The PDK used here is ASAP7 with modified .lib files: the timing, capacitance and power values were changed, while the .lef, .gds and wire RC files are unchanged. All results below are for the modified .lib, and differ from what the original PDK gives.

--- config.mk ---
export PLATFORM = asap7
export DESIGN_NAME = membus_arbiter
export DESIGN_NICKNAME = d
export VERILOG_FILES = /design/src/rtl/membus_pkg.sv /design/src/rtl/membus_port.sv /design/src/rtl/membus_arbiter.sv
export SDC_FILE = /design/constraint.sdc
export NUM_CORES = 1
export LEC_CHECK = 0
export ABC_AREA = 1
export BC_NLDM_LIB_FILES = /design/modified/asap7sc7p5t_AO_RVT_FF_nldm_211120.lib /design/modified/asap7sc7p5t_INVBUF_RVT_FF_nldm_220122.lib /design/modified/asap7sc7p5t_OA_RVT_FF_nldm_211120.lib /design/modified/asap7sc7p5t_SIMPLE_RVT_FF_nldm_211120.lib /design/modified/asap7sc7p5t_SEQ_RVT_FF_nldm_220123.lib
export BUFFER_PORTS_ARGS = -buffer_cell BUFx4_ASAP7_75t_R
export CAP_MARGIN = 20
export CORE_MARGIN = 1
export CORE_UTILIZATION = 56
export CORNER = BC
export CTS_BUF_LIST = BUFx4_ASAP7_75t_R BUFx8_ASAP7_75t_R BUFx16f_ASAP7_75t_R
export CTS_CLUSTER_DIAMETER = 50
export CTS_CLUSTER_SIZE = 16
export DETAILED_ROUTE_END_ITERATION = 10
export PLACE_DENSITY = 0.82
export SKIP_CTS_REPAIR_TIMING = 1
export SLEW_MARGIN = 5
export SYNTH_ARGS = -nofsm -noshare
export SYNTH_HDL_FRONTEND = slang
export SYNTH_SLANG_ARGS = --single-unit
--- constraint.sdc ---
# times in ps, capacitances in fF
create_clock -name clk -period 230 [get_ports clk]
set_clock_uncertainty 20 [all_clocks]
set_input_delay 11.5 -clock clk [delete_from_list [all_inputs] [get_ports clk]]
set_output_delay 11.5 -clock clk [all_outputs]
set_load 2 [all_outputs]
--- src/rtl/membus_pkg.sv ---
// rtl/membus_pkg.sv - widths, arbiter states and slot record shared by membus_arbiter
package membus_pkg;

  localparam int AW = 20;
  localparam int DW = 64;
  localparam int TW = 8;

  typedef enum logic [1:0] {IDLE, ISSUE, DONE} state_t;

  typedef struct packed {
    logic          pending;
    logic          is_write;
    logic [AW-1:0] addr;
    logic [DW-1:0] wdata;
    logic [TW-1:0] wtag;
  } slot_t;

endpackage

--- src/rtl/membus_port.sv ---
// rtl/membus_port.sv - per-master strobe capture, write-data phase and wait line
module membus_port
  import membus_pkg::*;
(
  input  logic          clk,
  input  logic          reset,
  input  logic [DW-1:0] ad,
  input  logic [TW-1:0] tag,
  input  logic          astb,
  input  logic          rd,
  input  logic          wr,
  input  logic          acked,
  input  logic          clr,
  output slot_t         slot,
  output logic          stall
);

  logic wphase;
  logic accept;

  // A slot being cleared this cycle may be refilled; the new capture wins.
  assign accept = astb && (rd ^ wr) && !wphase && (!slot.pending || clr);

  always_ff @(posedge clk or negedge reset) begin
    if (!reset) begin
      slot   <= '0;
      wphase <= 1'b0;
      stall  <= 1'b0;
    end else if (accept) begin
      slot.addr     <= ad[AW-1:0];
      slot.is_write <= wr;
      slot.pending  <= rd;
      wphase        <= wr;
      stall         <= 1'b1;
    end else begin
      if (wphase) begin
        slot.wdata   <= ad;
        slot.wtag    <= tag;
        slot.pending <= 1'b1;
        wphase       <= 1'b0;
      end else if (clr) begin
        slot.pending <= 1'b0;
      end
      // Dropped on the ack edge so the wait line is already low in DONE.
      if (acked) stall <= 1'b0;
    end
  end

endmodule

--- src/rtl/membus_arbiter.sv ---
// rtl/membus_arbiter.sv - two-master round-robin arbiter onto a single memory port
module membus_arbiter
  import membus_pkg::*;
(
  input  logic               clk,
  input  logic               reset,
  input  logic [1:0][DW-1:0] m_ad,
  input  logic [1:0][TW-1:0] m_tag,
  input  logic [1:0]         m_astb,
  input  logic [1:0]         m_rd,
  input  logic [1:0]         m_wr,
  output logic [1:0]         m_wait,
  output logic [1:0]         m_dvalid,
  output logic [DW-1:0]      m_data,
  output logic [TW-1:0]      m_dtag,
  output logic               mem_req,
  output logic               mem_we,
  output logic [AW-1:0]      mem_addr,
  output logic [DW-1:0]      mem_wdata,
  output logic [TW-1:0]      mem_wtag,
  input  logic               mem_ack,
  input  logic [DW-1:0]      mem_rdata,
  input  logic [TW-1:0]      mem_rtag
);

  state_t     state, state_n;
  logic       gnt, gnt_n, last;
  slot_t      slot [2];
  logic [1:0] acked, clr;

  for (genvar i = 0; i < 2; i++) begin : g_port
    assign acked[i] = (state == ISSUE) && mem_ack && (gnt == 1'(i));
    assign clr[i]   = (state == DONE) && (gnt == 1'(i));

    membus_port u_port (
      .clk   (clk),
      .reset (reset),
      .ad    (m_ad[i]),
      .tag   (m_tag[i]),
      .astb  (m_astb[i]),
      .rd    (m_rd[i]),
      .wr    (m_wr[i]),
      .acked (acked[i]),
      .clr   (clr[i]),
      .slot  (slot[i]),
      .stall (m_wait[i])
    );
  end

  always_ff @(posedge clk or negedge reset) begin
    if (!reset) begin
      state <= IDLE;
      gnt   <= 1'b0;
    end else begin
      state <= state_n;
      gnt   <= gnt_n;
    end
  end

  always_comb begin
    state_n = state;
    gnt_n   = gnt;
    case (state)
      IDLE: begin
        if (slot[0].pending || slot[1].pending) begin
          state_n = ISSUE;
          // On a tie the master that was not served last goes first.
          if (slot[0].pending && slot[1].pending) gnt_n = ~last;
          else                                    gnt_n = slot[1].pending;
        end
      end
      ISSUE:   if (mem_ack) state_n = DONE;
      DONE:    state_n = IDLE;
      default: state_n = IDLE;
    endcase
  end

  always_ff @(posedge clk or negedge reset) begin
    if (!reset) begin
      last      <= 1'b1;
      mem_req   <= 1'b0;
      mem_we    <= 1'b0;
      mem_addr  <= '0;
      mem_wdata <= '0;
      mem_wtag  <= '0;
      m_dvalid  <= '0;
      m_data    <= '0;
      m_dtag    <= '0;
    end else begin
      m_dvalid <= '0;
      if (state == IDLE && state_n == ISSUE) begin
        last      <= gnt_n;
        mem_req   <= 1'b1;
        mem_we    <= slot[gnt_n].is_write;
        mem_addr  <= slot[gnt_n].addr;
        mem_wdata <= slot[gnt_n].wdata;
        mem_wtag  <= slot[gnt_n].wtag;
      end
      if (state == ISSUE && mem_ack) begin
        mem_req <= 1'b0;
        if (!mem_we) begin
          m_data        <= mem_rdata;
          m_dtag        <= mem_rtag;
          m_dvalid[gnt] <= 1'b1;
        end
      end
    end
  end

endmodule

--- asap7_excerpts/config.mk ---
# Some lines of asap7/config.mk
# The design's config.mk overrides what is set with ?=.
export DONT_USE_CELLS          = *x1p*_ASAP7* *xp*_ASAP7*
export DONT_USE_CELLS          += SDF* ICG*
export MIN_ROUTING_LAYER       ?= M2
export MIN_CLK_ROUTING_LAYER   ?= M4
export MAX_ROUTING_LAYER       ?= M7
--- asap7_excerpts/tech.lef ---
# Some lines of asap7/lef/asap7_tech_1x_201209.lef
LAYER M2
  TYPE ROUTING ;
  DIRECTION HORIZONTAL ;
  WIDTH 0.018 ;
  PITCH 0.045 0.036 ;
END M2
LAYER M3
  TYPE ROUTING ;
  DIRECTION VERTICAL ;
  PITCH 0.036 ;
  WIDTH 0.018 ;
END M3
LAYER M4
  TYPE ROUTING ;
  DIRECTION HORIZONTAL ;
  PITCH 0.048 ;
  WIDTH 0.024 ;
END M4
LAYER M5
  TYPE ROUTING ;
  DIRECTION VERTICAL ;
  PITCH 0.048 ;
  WIDTH 0.024 ;
END M5
LAYER M6
  TYPE ROUTING ;
  DIRECTION HORIZONTAL ;
  PITCH 0.064 ;
  WIDTH 0.032 ;
END M6
LAYER M7
  TYPE ROUTING ;
  DIRECTION VERTICAL ;
  PITCH 0.064 ;
  WIDTH 0.032 ;
  TYPE ROUTING ;
  DIRECTION VERTICAL ;
END M7
# Some lines of asap7/lef/asap7sc7p5t_28_R_1x_220121a.lef
SITE asap7sc7p5t
  CLASS CORE ;
  SIZE 0.054 BY 0.270 ;
END asap7sc7p5t
--- asap7_excerpts/setRC.tcl ---
# Some lines of asap7/setRC.tcl
# kohm/um and fF/um, for estimates until the routed wires are extracted.
set_layer_rc -layer M2 -resistance 4.62311E-02 -capacitance 1.84542E-01
set_layer_rc -layer M3 -resistance 3.63251E-02 -capacitance 1.53955E-01
set_layer_rc -layer M4 -resistance 2.03083E-02 -capacitance 1.89434E-01
set_layer_rc -layer M5 -resistance 1.93005E-02 -capacitance 1.71593E-01
set_layer_rc -layer M6 -resistance 1.18619E-02 -capacitance 1.76146E-01
set_layer_rc -layer M7 -resistance 1.25311E-02 -capacitance 1.47030E-01
set_wire_rc -signal -resistance 3.23151E-02 -capacitance 1.73323E-01
set_wire_rc -clock -resistance 5.13971E-02 -capacitance 1.44549E-01
--- asap7_excerpts/modified/cells.lib ---
/* modified .lib (not the original values) */
/* Excerpt of the modified library that the flow read. Cells: for some kinds of gate, the type with
   the most instances after synthesis (run 1). It also covers part of the worst setup path after
   synthesis (run 1). Delay tables are given for some arcs of that path, cut to the rows and columns
   near its slews and loads. Where several tables fit an arc's edges, the slowest sets its delay;
   tables that set no delay on this path are left out. The other tables are samples, cut to their
   first index points. Units and nominal conditions, the same in each file, are given once. Other
   cells, attributes and tables are omitted. */
/* /design/modified/asap7sc7p5t_AO_RVT_FF_nldm_211120.lib (modified) */
library (asap7sc7p5t_AO_RVT_FF_nldm_211120) {
  delay_model : table_lookup;
  capacitive_load_unit (1,ff);
  leakage_power_unit : "1pW";
  time_unit : "1ps";
  voltage_unit : "1V";
  input_threshold_pct_fall : 50;
  input_threshold_pct_rise : 50;
  nom_voltage : 0.77;
  output_threshold_pct_fall : 50;
  output_threshold_pct_rise : 50;
  slew_lower_threshold_pct_fall : 10;
  slew_lower_threshold_pct_rise : 10;
  slew_upper_threshold_pct_fall : 90;
  slew_upper_threshold_pct_rise : 90;
  lu_table_template (delay_template_7x7_x1) {
    variable_1 : input_net_transition;
    variable_2 : total_output_net_capacitance;
  }
  cell (AO21x1_ASAP7_75t_R) {
    area : 0.08748;
    leakage_power () {
      value : 142.706;
    }
    pin (Y) {
      direction : output;
      function : "(A1 * A2) + (B)";
      timing () {
        related_pin : "A1";
        timing_sense : positive_unate;
        timing_type : combinational;
        cell_rise (delay_template_7x7_x1) {
          index_1 ("5, 10, 20");
          index_2 ("0.72, 1.44");
          values ( \
            "14.7666, 17.4907", \
            "15.818, 18.5466", \
            "17.5589, 20.3374" \
          );
        }
      }
    }
    pin (A1) {
      direction : input;
      capacitance : 0.558007;
    }
    pin (A2) {
      direction : input;
      capacitance : 0.570756;
    }
    pin (B) {
      direction : input;
      capacitance : 0.571017;
    }
  }
}
/* /design/modified/asap7sc7p5t_INVBUF_RVT_FF_nldm_220122.lib (modified) */
library (asap7sc7p5t_INVBUF_RVT_FF_nldm_211120) {
  lu_table_template (delay_template_7x7_x1) {
    variable_1 : input_net_transition;
    variable_2 : total_output_net_capacitance;
  }
  cell (BUFx2_ASAP7_75t_R) {
    area : 0.0729;
    leakage_power () {
      value : 149.603;
    }
    pin (Y) {
      direction : output;
      function : "A";
    }
    pin (A) {
      direction : input;
      capacitance : 0.628976;
    }
  }
  cell (BUFx4f_ASAP7_75t_R) {
    area : 0.11664;
    pin (Y) {
      direction : output;
      function : "A";
      timing () {
        related_pin : "A";
        timing_sense : positive_unate;
        timing_type : combinational;
        cell_rise (delay_template_7x7_x1) {
          index_1 ("10, 20");
          index_2 ("5.76, 11.52, 23.04");
          values ( \
            "12.6134, 15.8227, 21.9189", \
            "14.6757, 17.8709, 23.9455" \
          );
        }
      }
    }
    pin (A) {
      direction : input;
      capacitance : 1.18805;
    }
  }
  cell (INVx1_ASAP7_75t_R) {
    area : 0.04374;
    leakage_power () {
      value : 37.1825;
    }
    pin (Y) {
      direction : output;
      function : "!A";
    }
    pin (A) {
      direction : input;
      capacitance : 0.540136;
    }
  }
  cell (INVx2_ASAP7_75t_R) {
    area : 0.05832;
    pin (Y) {
      direction : output;
      function : "!A";
      timing () {
        related_pin : "A";
        timing_sense : negative_unate;
        timing_type : combinational;
        cell_rise (delay_template_7x7_x1) {
          index_1 ("20, 40");
          index_2 ("1.44, 2.88");
          values ( \
            "8.58931, 11.7134", \
            "11.4171, 15.5491" \
          );
        }
      }
    }
    pin (A) {
      direction : input;
      capacitance : 1.04316;
    }
  }
}
/* /design/modified/asap7sc7p5t_OA_RVT_FF_nldm_211120.lib (modified) */
library (asap7sc7p5t_OA_RVT_FF_nldm_211120) {
  lu_table_template (delay_template_7x7_x1) {
    variable_1 : input_net_transition;
    variable_2 : total_output_net_capacitance;
  }
  power_lut_template (power_template_7x7_x1) {
    variable_1 : input_transition_time;
    variable_2 : total_output_net_capacitance;
  }
  cell (OAI21x1_ASAP7_75t_R) {
    area : 0.11664;
    leakage_power () {
      value : 138.278;
    }
    pin (Y) {
      direction : output;
      function : "(!A1 * !A2) + (!B)";
      timing () {
        related_pin : "B";
        timing_sense : negative_unate;
        timing_type : combinational;
        when : "(!A1 * A2)";
        cell_rise (delay_template_7x7_x1) {
          index_1 ("5, 10, 20");
          index_2 ("0.72, 1.44, 2.88");
          values ( \
            "4.87652, 5.98768, 8.17887", \
            "6.23199, 7.6437, 9.98132", \
            "8.10995, 10.0301, 13.0843" \
          );
        }
      }
      internal_power () {
        related_pin : "B";
        when : "(!A1 * A2)";
        rise_power (power_template_7x7_x1) {
          index_1 ("5, 10");
          index_2 ("0.72, 1.44");
          values ( \
            "0.286932, 0.29248", \
            "0.280285, 0.283633" \
          );
        }
      }
    }
    pin (A1) {
      direction : input;
      capacitance : 0.954192;
    }
    pin (A2) {
      direction : input;
      capacitance : 0.830768;
    }
    pin (B) {
      direction : input;
      capacitance : 1.06175;
    }
  }
}
/* /design/modified/asap7sc7p5t_SIMPLE_RVT_FF_nldm_211120.lib (modified) */
library (asap7sc7p5t_SIMPLE_RVT_FF_nldm_250407) {
  lu_table_template (delay_template_7x7) {
    variable_1 : input_net_transition;
    variable_2 : total_output_net_capacitance;
  }
  power_lut_template (power_template_7x7) {
    variable_1 : input_transition_time;
    variable_2 : total_output_net_capacitance;
  }
  cell (AND3x1_ASAP7_75t_R) {
    area : 0.08748;
    cell_leakage_power : 123.161;
    leakage_power () {
      value : 123.161;
    }
    pin (Y) {
      direction : output;
      function : "(A * B * C)";
      timing () {
        related_pin : "A";
        timing_sense : positive_unate;
        timing_type : combinational;
        cell_rise (delay_template_7x7) {
          index_1 ("5, 10");
          index_2 ("0.72, 1.44");
          values ( \
            "12.8275, 14.9123", \
            "13.8502, 15.9234" \
          );
        }
      }
    }
    pin (A) {
      direction : input;
      capacitance : 0.581457;
    }
    pin (B) {
      direction : input;
      capacitance : 0.545078;
    }
    pin (C) {
      direction : input;
      capacitance : 0.574421;
    }
  }
  cell (NAND2x1_ASAP7_75t_R) {
    area : 0.08748;
    cell_leakage_power : 121.218;
    leakage_power () {
      value : 121.218;
    }
    pin (Y) {
      direction : output;
      function : "(!A) + (!B)";
      timing () {
        related_pin : "B";
        timing_sense : negative_unate;
        timing_type : combinational;
        cell_fall (delay_template_7x7) {
          index_1 ("10, 20, 40");
          index_2 ("0.72, 1.44");
          values ( \
            "7.27108, 9.41481", \
            "8.80597, 11.6516", \
            "10.5462, 14.3651" \
          );
        }
      }
      internal_power () {
        related_pin : "B";
        rise_power (power_template_7x7) {
          index_1 ("5, 10, 20");
          index_2 ("0.72, 1.44, 2.88");
          values ( \
            "0.261582, 0.285994, 0.30833", \
            "0.238578, 0.259758, 0.284393", \
            "0.230446, 0.243116, 0.260114" \
          );
        }
      }
    }
    pin (A) {
      direction : input;
      capacitance : 1.07898;
    }
    pin (B) {
      direction : input;
      capacitance : 1.08055;
    }
  }
  cell (NOR2x1_ASAP7_75t_R) {
    area : 0.08748;
    cell_leakage_power : 56.8824;
    leakage_power () {
      value : 56.8824;
    }
    pin (Y) {
      direction : output;
      function : "(!A * !B)";
    }
    pin (A) {
      direction : input;
      capacitance : 1.1766;
    }
    pin (B) {
      direction : input;
      capacitance : 1.19253;
    }
  }
  cell (NOR2x2_ASAP7_75t_R) {
    area : 0.1458;
    pin (Y) {
      direction : output;
      function : "(!A * !B)";
      timing () {
        related_pin : "B";
        timing_sense : negative_unate;
        timing_type : combinational;
        cell_fall (delay_template_7x7) {
          index_1 ("20, 40");
          index_2 ("2.88, 5.76");
          values ( \
            "13.2859, 18.1088", \
            "16.8476, 23.1528" \
          );
        }
      }
    }
    pin (A) {
      direction : input;
      capacitance : 2.27697;
    }
    pin (B) {
      direction : input;
      capacitance : 2.40471;
    }
  }
  cell (OR2x2_ASAP7_75t_R) {
    area : 0.08748;
    cell_leakage_power : 261.658;
    leakage_power () {
      value : 261.658;
    }
    pin (Y) {
      direction : output;
      function : "(A) + (B)";
      timing () {
        related_pin : "A";
        timing_sense : positive_unate;
        timing_type : combinational;
        cell_rise (delay_template_7x7) {
          index_1 ("5, 10");
          index_2 ("1.44, 2.88, 5.76");
          values ( \
            "11.7126, 13.644, 17.0487", \
            "12.9924, 14.9188, 18.3298" \
          );
        }
      }
    }
    pin (A) {
      direction : input;
      capacitance : 0.591343;
    }
    pin (B) {
      direction : input;
      capacitance : 0.589203;
    }
  }
  cell (TIEHIx1_ASAP7_75t_R) {
    area : 0.04374;
    cell_leakage_power : 1.56537;
    leakage_power () {
      value : 1.56537;
    }
    pin (H) {
      direction : output;
      function : "1";
    }
  }
  cell (XOR2x2_ASAP7_75t_R) {
    area : 0.16038;
    cell_leakage_power : 282.319;
    leakage_power () {
      value : 282.319;
    }
    pin (Y) {
      direction : output;
      function : "(A * !B) + (!A * B)";
      timing () {
        related_pin : "A";
        timing_sense : non_unate;
        timing_type : combinational;
        cell_rise (delay_template_7x7) {
          index_1 ("5, 10, 20");
          index_2 ("1.44, 2.88");
          values ( \
            "22.0626, 24.5318", \
            "23.4641, 25.9372", \
            "25.9014, 28.3766" \
          );
        }
      }
    }
    pin (A) {
      direction : input;
      capacitance : 1.07549;
    }
    pin (B) {
      direction : input;
      capacitance : 1.16828;
    }
  }
}
/* /design/modified/asap7sc7p5t_SEQ_RVT_FF_nldm_220123.lib (modified) */
library (asap7sc7p5t_SEQ_RVT_FF_nldm_220123) {
  lu_table_template (delay_template_7x7) {
    variable_1 : input_net_transition;
    variable_2 : total_output_net_capacitance;
  }
  power_lut_template (passive_power_template_7x1) {
    variable_1 : input_transition_time;
  }
  cell (DFFASRHQNx1_ASAP7_75t_R) {
    area : 0.37908;
    leakage_power () {
      value : 295.54;
    }
    pin (QN) {
      direction : output;
      function : "IQN";
      timing () {
        related_pin : "CLK";
        timing_sense : non_unate;
        timing_type : rising_edge;
        cell_fall (delay_template_7x7) {
          index_1 ("5, 10, 20");
          index_2 ("2.88, 5.76");
          values ( \
            "49.562, 59.7733", \
            "51.1922, 61.4004", \
            "54.165, 64.3738" \
          );
        }
      }
    }
    pin (CLK) {
      direction : input;
      capacitance : 0.377364;
      internal_power () {
        when : "(!D * !RESETN * !SETN * !QN)";
        rise_power (passive_power_template_7x1) {
          index_1 ("5, 10");
          values ( \
            "0.27429, 0.270321" \
          );
        }
      }
    }
    pin (D) {
      direction : input;
      capacitance : 0.467572;
    }
    pin (RESETN) {
      direction : input;
      capacitance : 0.602182;
    }
    pin (SETN) {
      direction : input;
      capacitance : 0.873345;
    }
    ff (IQN,IQNN) {
      clear : "!SETN";
      clocked_on : "CLK";
      next_state : "!D";
      preset : "!RESETN";
    }
  }
}
The following results are with the modified .lib, not the original.
Cells and area after synthesis (run 1), for the excerpt's cell types
{ "synth_cells_by_type": {"columns": ["cell_type", "count", "area_um2"], "rows": [
  ["DFFASRHQNx1", 364, 137.985],
  ["OAI21x1", 345, 40.241],
  ["INVx1", 330, 14.434],
  ["NAND2x1", 169, 14.784],
  ["AO21x1", 147, 12.860],
  ["AND3x1", 101, 8.835],
  ["NOR2x1", 78, 6.823],
  ["BUFx2", 78, 5.686],
  ["BUFx4f", 8, 0.933],
  ["INVx2", 4, 0.233],
  ["OR2x2", 3, 0.262],
  ["XOR2x2", 2, 0.321],
  ["NOR2x2", 1, 0.146],
  ["TIEHIx1", 1, 0.044],
  ["types not in the excerpt (4)", 105, 9.302],
  ["all cells", 1736, 252.890]
]} }

Cell delays on the worst setup path before layout (run 1)
OpenSTA, ideal clock, no wires.
{ "synth_path_start": {"path_kind": "register to register", "launch_clk_at_ps": 0.0} }
{ "synth_path_arcs": {"columns": ["cell_type", "pins", "edge_in_out", "in_slew_ps", "fanout", "load_fF", "arc_delay_ps", "t_out_ps"], "rows": [
  ["DFFASRHQNx1", "CLK -> QN", "rise -> fall", 0.0, 5, 5.06, 55.7, 55.7],
  ["NAND2x2", "B -> Y", "fall -> rise", 39.4, 2, 3.23, 20.7, 76.4],
  ["NOR2x2", "B -> Y", "rise -> fall", 23.9, 7, 4.81, 17.4, 93.8],
  ["INVx2", "A -> Y", "fall -> rise", 20.5, 3, 2.45, 10.9, 104.6],
  ["BUFx4f", "A -> Y", "rise -> rise", 12.9, 10, 11.55, 16.4, 121.1],
  ["BUFx4f", "A -> Y", "rise -> rise", 15.9, 10, 10.79, 16.6, 137.7],
  ["NAND2x1", "B -> Y", "rise -> fall", 15.0, 1, 1.06, 9.2, 146.9],
  ["OAI21x1", "B -> Y", "fall -> rise", 11.6, 1, 0.47, 6.0, 153.0]
]} }
{ "synth_capture": {"arrival_ps": 153.0, "required_time_ps": 194.0, "slack_ps": 41.0} }

The following results are with the modified .lib, not the original.
==> results of run 1 <==
cells in the mapped netlist:
cell / count
NOR2x1: 78
BUFx3: 24
OR3x1: 2
AND3x1: 101
INVx2: 4
NAND2x1: 169
NAND2x2: 2
DFFASRHQNx1: 364
TIEHIx1: 1
NOR2x2: 1
BUFx4f: 8
AO21x1: 147
OR2x2: 3
OAI21x1: 345
XOR2x2: 2
BUFx2: 78
INVx1: 330
AND2x2: 77
per-stage QoR:
stage / area, um^2 / TNS [ps] / setup slack (ps)
floorplan: 269 / 0 / 41.0
global placement: 311 / 0 / 27.1
detailed placement: 311 / 0 / 25.0
global route: 354 / -136 / -11.9
finish: 354 / -19.5 / -3.51
CTS: 316 / 0 / 20.2
area by class of cell:
cell class                      count  area [um^2]
Sequential cell                   364          138
Fill cell                        1724         93.0
Multi-Input combinational cell    927         91.7
Timing Repair Buffer              960         84.5
Tie cell                          364         15.9
Inverter                          334         14.7
Tap cell                          156         4.55
Clock buffer                       27         4.51
Clock inverter                      1       0.0729
worst max path at each step:
| stage | startpoint | end | slack [ps] | cells past startpoint |
|---|---|---|---|---|
| after detailed placement | state[0] | m_data[36] | 25 | 5 |
| after global placement | state[1] | m_data[48] | 27 | 6 |
| after global routing | state[1] | m_data[47] | -12 | 6 |
| after CTS | state[0] | m_data[49] | 20 | 5 |
| after floorplan | state[0] | mem_wdata[12] | 41 | 7 |
| final | state[0] | mem_addr[11] | -4 | 5 |
layer usage:
layer / global-route usage [%] / vias to the layer above
M7: 0.188 / -
M6: 0 / 2
M5: 3.27 / 2
M4: 4.35 / 245
M3: 25.8 / 1799
M2: 29.3 / 11200
M1: - / 7474
power breakdown:
part	total, mW	leakage (nW)	internal, mW	switching (mW)
clock	0.912	6.73	0.298	0.614
combinational	5.76	203	2.28	3.48
sequential	3.88	64.3	3.32	0.552
total	10.6	274	5.90	4.65
flip-flops by register name (all words and copies together) (netlist names), 2 cells and up:
register              flops
g_port.u_port.stall       2
g_port.u_port.wphase      2
mem_wdata                64
mem_wtag                  8
m_data                   64
g_port.u_port.slot      188
m_dvalid                  2
mem_addr                 20
m_dtag                    8
state                     2
worst max-delay path: stages (launching register included):
cell	delay, ps
DFFASRHQNx1	61
AND3x1	21
NAND2x2	20
BUFx24	19
OAI21x1	17
OAI21x1	13
cell families after synthesis:
logic type / after synthesis / share of synthesized area, %
simple gates: 433 / 15.0
xor+xnor: 2 / 0.127
flops: 364 / 54.6
compound gates: 492 / 21.0
other cells: 1 / 0.0173
buf+inv: 444 / 9.25
==> results.yml, run 1 <==
routing:
  drtIter0Drc: 446
  vias: 20700
  routedWlPerCell_um: 2.13
  drc_errors: 0
  drt-m2-wl_um: 1990
  top_layer_used: "M7"
  wl_m4_um: 976
  route.m3.wl_um: 3470
  ant_nets: 0
  postRouteWirelength_um: 6690
  dr.pass1.iters: 4
  avgViaCountPerCell: 6.61
worst_setup_path:
  critical_path_class: "flop to flop"
  r2r-end: "mem_addr[11]"
  start_kind: "flop"
  critPathArrivalTime_ps: 254
  required_ps: 251
  r2r_slack_ps: -4
  r2r_cells: 5
  crit_path_end_kind: "flop"
  reg2reg_from: "state[0]"
  crit_path_max_fanout: 68
die:
  rows: 78
  ios: 395
  start_util_pct: 56.6
  die_h_um: 23.3
  core_um2: 447
  die_area_um2: 541
  die_x_um: 23.3
final_layout:
  final_cells: 3133
  drive_gt1_share_pct: 36.3
  diodes: 0
  area_growth_pct: 40.0
  layout_common_cells: "BUFx2 (524), BUFx4 (397), DFFASRHQNx1 (364), TIEHIx1 (364), OAI21x1 (345)"
  mostFrequentLayoutCell: "BUFx2"
  layout.nets: 3202
  fin_util_pct: 79.2
clock_network:
  ctsLongestPathBuffers: 3
  h-tree-depth: 1
  cts-buffers-inserted: 26
  cts_tree: "built"
  clk_latency_ps: 59
  clock_sinks: 364
  cts_root_buf: "BUFx4"
  cts.clk_slew.worst_paths_ps: 12
timing:
  drv_slew: 0
  fin_hold_ws_ps: -52.1
  fin_ws_ps: -3.51
  finalSetupViolCount: 13
  max_freq_mhz: 4280
  slew_headroom_pct: 54.0
  fin_crit_ps: 234
  finalCritPeriodShare_pct: 102
  tightest_slew_ps: 147
  grt_setup_unrepaired: "true"
  hold_viol_final: 235
placement:
  dp_hpwl_um: 4140
  numPortBuffers: 394
  gp_congestion: 0.583
  placedCellCount: 2581
synth:
  ys_seq_area_share_pct: 54.6
  syn_inst: 1736
  synth_cell_types: 18
  yosys.area.top_type_share_pct: 54.6
  yosysTopAreaCell: "DFFASRHQNx1"
  syn_area_per_cell_um2: 0.146
  synth_area_leaders: "DFFASRHQNx1 (55%), OAI21x1 (16%), NAND2x1 (5.8%)"
  syn-cell-area_um2: 253
  ys_seq_elements: 364
  yosys_warnings: 1
power_and_ir_drop:
  powerDensity_nw_per_um2: 29800
  vdd_drop_max_mv: 13.6
  p_total_mw: 10.6
  total_leakage_power_nw: 274
grt:
  grt_pass1_vias: 16500
  grt_pass1_wl_um: 8870
  grt_usage_pct: 12.7
  grt_start_max_net_pins: 69
  gr-total-overflow: 0
hold_path:
  hold_class: "input pin to flop"
  min_to: "m_dtag[5]"
  worstHoldPathCells: 3
  min_from: "mem_rtag[5]"
run_status:
  violations: "hold timing, setup timing"
  status: "finished with violations"
job:
  max_cap_viol_count: 0
No activity file was read; power rests on OpenSTA's default activity.
==> inputs of run 2 (changes only) <==
--- a/config.mk
+++ b/config.mk
@@ -11,5 +11,5 @@
 export CAP_MARGIN = 20
 export CORE_MARGIN = 1
-export CORE_UTILIZATION = 56
+export CORE_UTILIZATION = 51
 export CORNER = BC
 export CTS_BUF_LIST = BUFx4_ASAP7_75t_R BUFx8_ASAP7_75t_R BUFx16f_ASAP7_75t_R
@@ -17,5 +17,5 @@
 export CTS_CLUSTER_SIZE = 16
 export DETAILED_ROUTE_END_ITERATION = 10
-export PLACE_DENSITY = 0.82
+export PLACE_DENSITY = 0.79
 export SKIP_CTS_REPAIR_TIMING = 1
 export SLEW_MARGIN = 5
==> constraint.sdc (replaced) <==
# times in ps, capacitances in fF
create_clock -name clk -period 210 [get_ports clk]
set_clock_uncertainty 20 [all_clocks]
set_input_delay 31.5 -clock clk [delete_from_list [all_inputs] [get_ports clk]]
set_output_delay 31.5 -clock clk [all_outputs]
set_load 2 [all_outputs]
The following results are with the modified .lib, not the original.
==> results.yml, run 2 (same netlist as run 1, synthesis figures left out) <==
run_status:
  status: "finished with violations"
  violations: "hold timing, setup timing"
final_layout:
  reg_top3: "g_port.u_port.slot (188), m_data (64), mem_wdata (64)"
  largest_reg_flops: 188
  drive_gt1_share_pct: 36.6
  largest-register: "g_port.u_port.slot"
  fillerInstances: 2108
  diodes: 0
  area_growth_pct: 42.1
  layout.nets: 3214
  layout_common_cells: "BUFx2 (526), BUFx4 (394), DFFASRHQNx1 (364), TIEHIx1 (364), OAI21x1 (345)"
  mostFrequentLayoutCell: "BUFx2"
job:
  max_cap_viol_count: 0
placement:
  gp_congestion: 0.575
  numPortBuffers: 394
  dp_hpwl_um: 4110
  dp_slack_ps: 8.62
routing:
  ant_nets: 0
  postRouteWirelength_um: 6780
  dr.pass1.iters: 4
  drc_errors: 0
  avgViaCountPerCell: 6.54
  routedWlPerCell_um: 2.15
  drtIter0Drc: 442
  vias: 20600
worst_setup_path:
  start_kind: "flop"
  critical_path_class: "flop to flop"
  crit_path_end_kind: "flop"
  required_ps: 230
  critPathArrivalTime_ps: 230
  r2r_slack_ps: -0.3
  crit_path_max_fanout: 23
grt:
  grt_start_max_net_pins: 97
  m2_usage_pct: 28.1
  busiest_layer: "M2"
  grt_usage_pct: 11.8
  gr-total-overflow: 0
  use_m3_pct: 24.0
  grt_pass1_vias: 16500
  grt_pass1_wl_um: 9000
  grtUsagem4_pct: 3.23
die:
  die_area_um2: 589
  core_um2: 491
  start_util_pct: 51.5
  die_x_um: 24.3
  die_h_um: 24.3
  ios: 395
  rows: 82
power_and_ir_drop:
  vdd_drop_max_mv: 15.2
  powerDensity_nw_per_um2: 33600
  total_leakage_power_nw: 289
  p_total_mw: 12.1
clock_network:
  h-tree-depth: 1
  clock_sinks: 364
  cts.clk_slew.worst_paths_ps: 9
  ctsLongestPathBuffers: 3
  cts-buffers-inserted: 26
  cts_tree: "built"
  cts_root_buf: "BUFx8"
  clk_latency_ps: 58
timing:
  finalSetupViolCount: 2
  max_freq_mhz: 4760
  slew_headroom_pct: 62.1
  hold_viol_final: 172
  fin_hold_ws_ps: -29.5
  fin_ws_ps: -0.261
  finalCritPeriodShare_pct: 100
  drv_slew: 0
  tightest_slew_ps: 121
  fin_crit_ps: 210
hold_path:
  hold_class: "input pin to flop"
==> run 2: cell types whose count changed in the layout (fill, tap and decap cells not counted), sizes merged <==
cell  previous run  this run
BUF            987       999
==> run 2: routing by layer <==
| layer | wire length, um | part of all wire (%) |
|---|---|---|
| M2 | 2100 | 31 |
| M3 | 3470 | 51 |
| M4 | 960 | 14 |
| M5 | 242 | 3.6 |
| M6 | 0 | 0 |
| M7 | 0 | 0 |
==> run 2: area by class of cell <==
class | instances | area [um^2] | share of cell area (%)
Clock inverter | 1 | 0.0729 | 0.0203
Timing Repair Buffer | 972 | 85.8 | 23.9
Tie cell | 364 | 15.9 | 4.43
Sequential cell | 364 | 138 | 38.4
Inverter | 334 | 14.7 | 4.10
Multi-Input combinational cell | 927 | 91.7 | 25.5
Clock buffer | 27 | 8.22 | 2.29
Tap cell | 164 | 4.78 | 1.33
==> run 2: final timing paths <==
path	startpoint	endpoint	cells after the start
max	state[1]	m_data[44]	8
min	m_ad[54]	g_port[0].u_port.slot[62]	2
max reg2reg	state[1]	m_data[44]	8
min reg2reg	m_data[50]	m_data[50]	1
max in group asynchronous	reset	g_port[1].u_port.slot[57]	6
min in group asynchronous	reset	last	6
==> run 2: critical path, cell delays in order (launching register included) <==
cell         delay (ps)
DFFASRHQNx1          54
INVx2                13
NOR2x1               14
AND3x4               23
BUFx6f               17
NAND2x1              11
BUFx2                12
OAI21x1               5
BUFx2                12
==> run 2: through the flow <==
step	std cells	hold slack (ps)	util (%)	setup TNS, ps	instance area (um^2)
detailed placement	2593	18.3	63.4	0	311
floorplan	2099	-15.8	-	0	269
global placement	2593	18.0	63.4	0	311
finish	3153	-29.5	73.1	-0.488	359
global route	3153	-30.6	73.1	-33.5	359
CTS	2621	-43.6	65.1	0	320
==> run 2: power by group <==
group          leakage, nW  internal, mW  switching [mW]
registers             64.3          3.65           0.591
logic                  210          2.53            3.84
clock network         14.3         0.656           0.800
==> inputs of run 3 (changes only) <==
CORE_UTILIZATION = 50   (was 51)
PLACE_DENSITY = 0.77   (was 0.79)
SETUP_SLACK_MARGIN = 40.0   (was unset)
The following results are with the modified .lib, not the original.
==> results.yml, run 3 (same netlist as run 1, synthesis figures left out) <==
run_status:
  status: "finished with violations"
  violations: "hold timing"
timing:
  fin_crit_ps: 206
  setup_tns_ps: 0
  max_freq_mhz: 4850
  tightest_slew_ps: 117
  finalSetupViolCount: 0
  slew_headroom_pct: 63.6
  fin_hold_ws_ps: -19.9
  hold_viol_final: 163
  finalCritPeriodShare_pct: 98.2
  drv_slew: 0
  grt_setup_unrepaired: "true"
final_layout:
  stdcell_area_um2: 379
  layout_common_cells: "BUFx2 (542), BUFx4 (396), DFFASRHQNx1 (364), TIEHIx1 (364), OAI21x1 (345)"
  reg_top3: "g_port.u_port.slot (188), m_data (64), mem_wdata (64)"
  drive_gt1_share_pct: 41.1
  diodes: 0
  largest_reg_flops: 188
  area_growth_pct: 50.0
  fin_util_pct: 76.4
  layout.nets: 3310
  mostFrequentLayoutCell: "BUFx2"
  largest-register: "g_port.u_port.slot"
worst_setup_path:
  r2r_slack_ps: 4
  r2r_cells: 8
  critPathArrivalTime_ps: 224
  worst-path-stages: 8
  required_ps: 228
  critPathMaxStageDelay_ps: 55
  critPathTopFamily: "flip-flops"
  critical_path_class: "flop to flop"
  start_kind: "flop"
  reg2reg_from: "state[0]"
  crit_slowest_cell: "DFFASRHQNx1"
  r2r-end: "mem_wdata[57]"
  endpoint: "mem_wdata[57]"
  cp-startpoint: "state[0]"
  path_buf_inv: 4
  crit_path_end_kind: "flop"
  crit_top_cell: "NAND2x2"
  cp_cell_sequence: "BUFx3, NAND2x2, NOR2x2, INVx4, BUFx6f, BUFx12f, NAND2x2, OAI21x1"
  crit_path_max_fanout: 17
die:
  start_util_pct: 51.0
  core_um2: 496
  die_h_um: 24.5
  die_x_um: 24.5
  ios: 395
  die_area_um2: 600
  rows: 82
routing:
  vias: 21300
  drtIter0Drc: 356
  drc_errors: 0
  ant_nets: 0
  routedWlPerCell_um: 2.24
  dr.pass1.iters: 4
  avgViaCountPerCell: 6.57
  postRouteWirelength_um: 7290
grt:
  gr-total-overflow: 0
  grt_pass1_wl_um: 9060
  grt_pass1_vias: 16800
  use_m3_pct: 24.1
  grtUsagem4_pct: 3.17
  busiest_layer: "M2"
  grt_usage_pct: 11.7
  m2_usage_pct: 27.5
  grt_start_max_net_pins: 97
placement:
  numPortBuffers: 394
  gp_congestion: 0.578
  place_area_um2: 312
  dp_hpwl_um: 4230
clock_network:
  ctsLongestPathBuffers: 3
  cts.clk_slew.worst_paths_ps: 8
  cts_root_buf: "BUFx8"
  clock_sinks: 364
  cts-buffers-inserted: 26
  h-tree-depth: 1
  clk_latency_ps: 57
  cts_tree: "built"
hold_path:
  hold_class: "input pin to flop"
power_and_ir_drop:
  vdd_drop_max_mv: 12.7
  powerDensity_nw_per_um2: 34000
  total_leakage_power_nw: 324
job:
  max_cap_viol_count: 0
[run 3: changes by cell type in the layout (fill, tap and decap cells not counted), sizes merged]
cell  before   now
BUF      999  1095
[run 3: per-layer routing]
layer  routed length (um)  vias up
M5                    270        0
M1                      -     7690
M6                      0        0
M4                   1050      270
M7                      0        -
M3                   3780     1860
M2                   2180    11500
[run 3: per-stage QoR]
stage | instances | power [mW] | worst slack [ps]
2_1_floorplan | 2099 | 8.62 | 21.6
3_3_place_gp | 2597 | 10.0 | 8.55
3_5_place_dp | 2597 | 10.1 | 7.81
4_1_cts | 2625 | 11.6 | 0.211
5_1_grt | 3249 | 13.4 | 0.504
6_report | 3249 | 12.9 | 3.85
[run 3: power by group]
part	switching, mW	internal, mW	total, mW	leakage [nW]
registers	0.591	3.65	4.24	64.3
logic	4.25	2.95	7.20	246
clock network	0.812	0.654	1.47	14.3
[run 3: area by class of cell]
cell class	count	area, um^2
clock buffer	27	8.22
clock inverter	1	0.0729
fill	2005	117
inverter	334	14.8
multi-input combinational	927	96.5
sequential	364	138
tap	164	4.78
tie	364	15.9
timing repair buffer	1068	101
[run 3: worst min-delay path by stage]
stage | from | endpoint | slack [ps] | cells after the start
CTS | reset | m_data[14] | -43 | 1
global placement | m_data[4] | m_data[4] | 18 | 1
floorplan | reset | last | -16 | 0
detailed placement | m_data[58] | m_data[58] | 18 | 1
finish | m_ad[127] | g_port[1].u_port.slot[71] | -20 | 3
global route | m_ad[97] | g_port[1].u_port.slot[41] | -21 | 3
[run 3: worst min-delay path, delay by kind of cell]
family,cells,cell delay (ps)
buf+inv,1,12
compound gates,1,14
simple gates,1,11
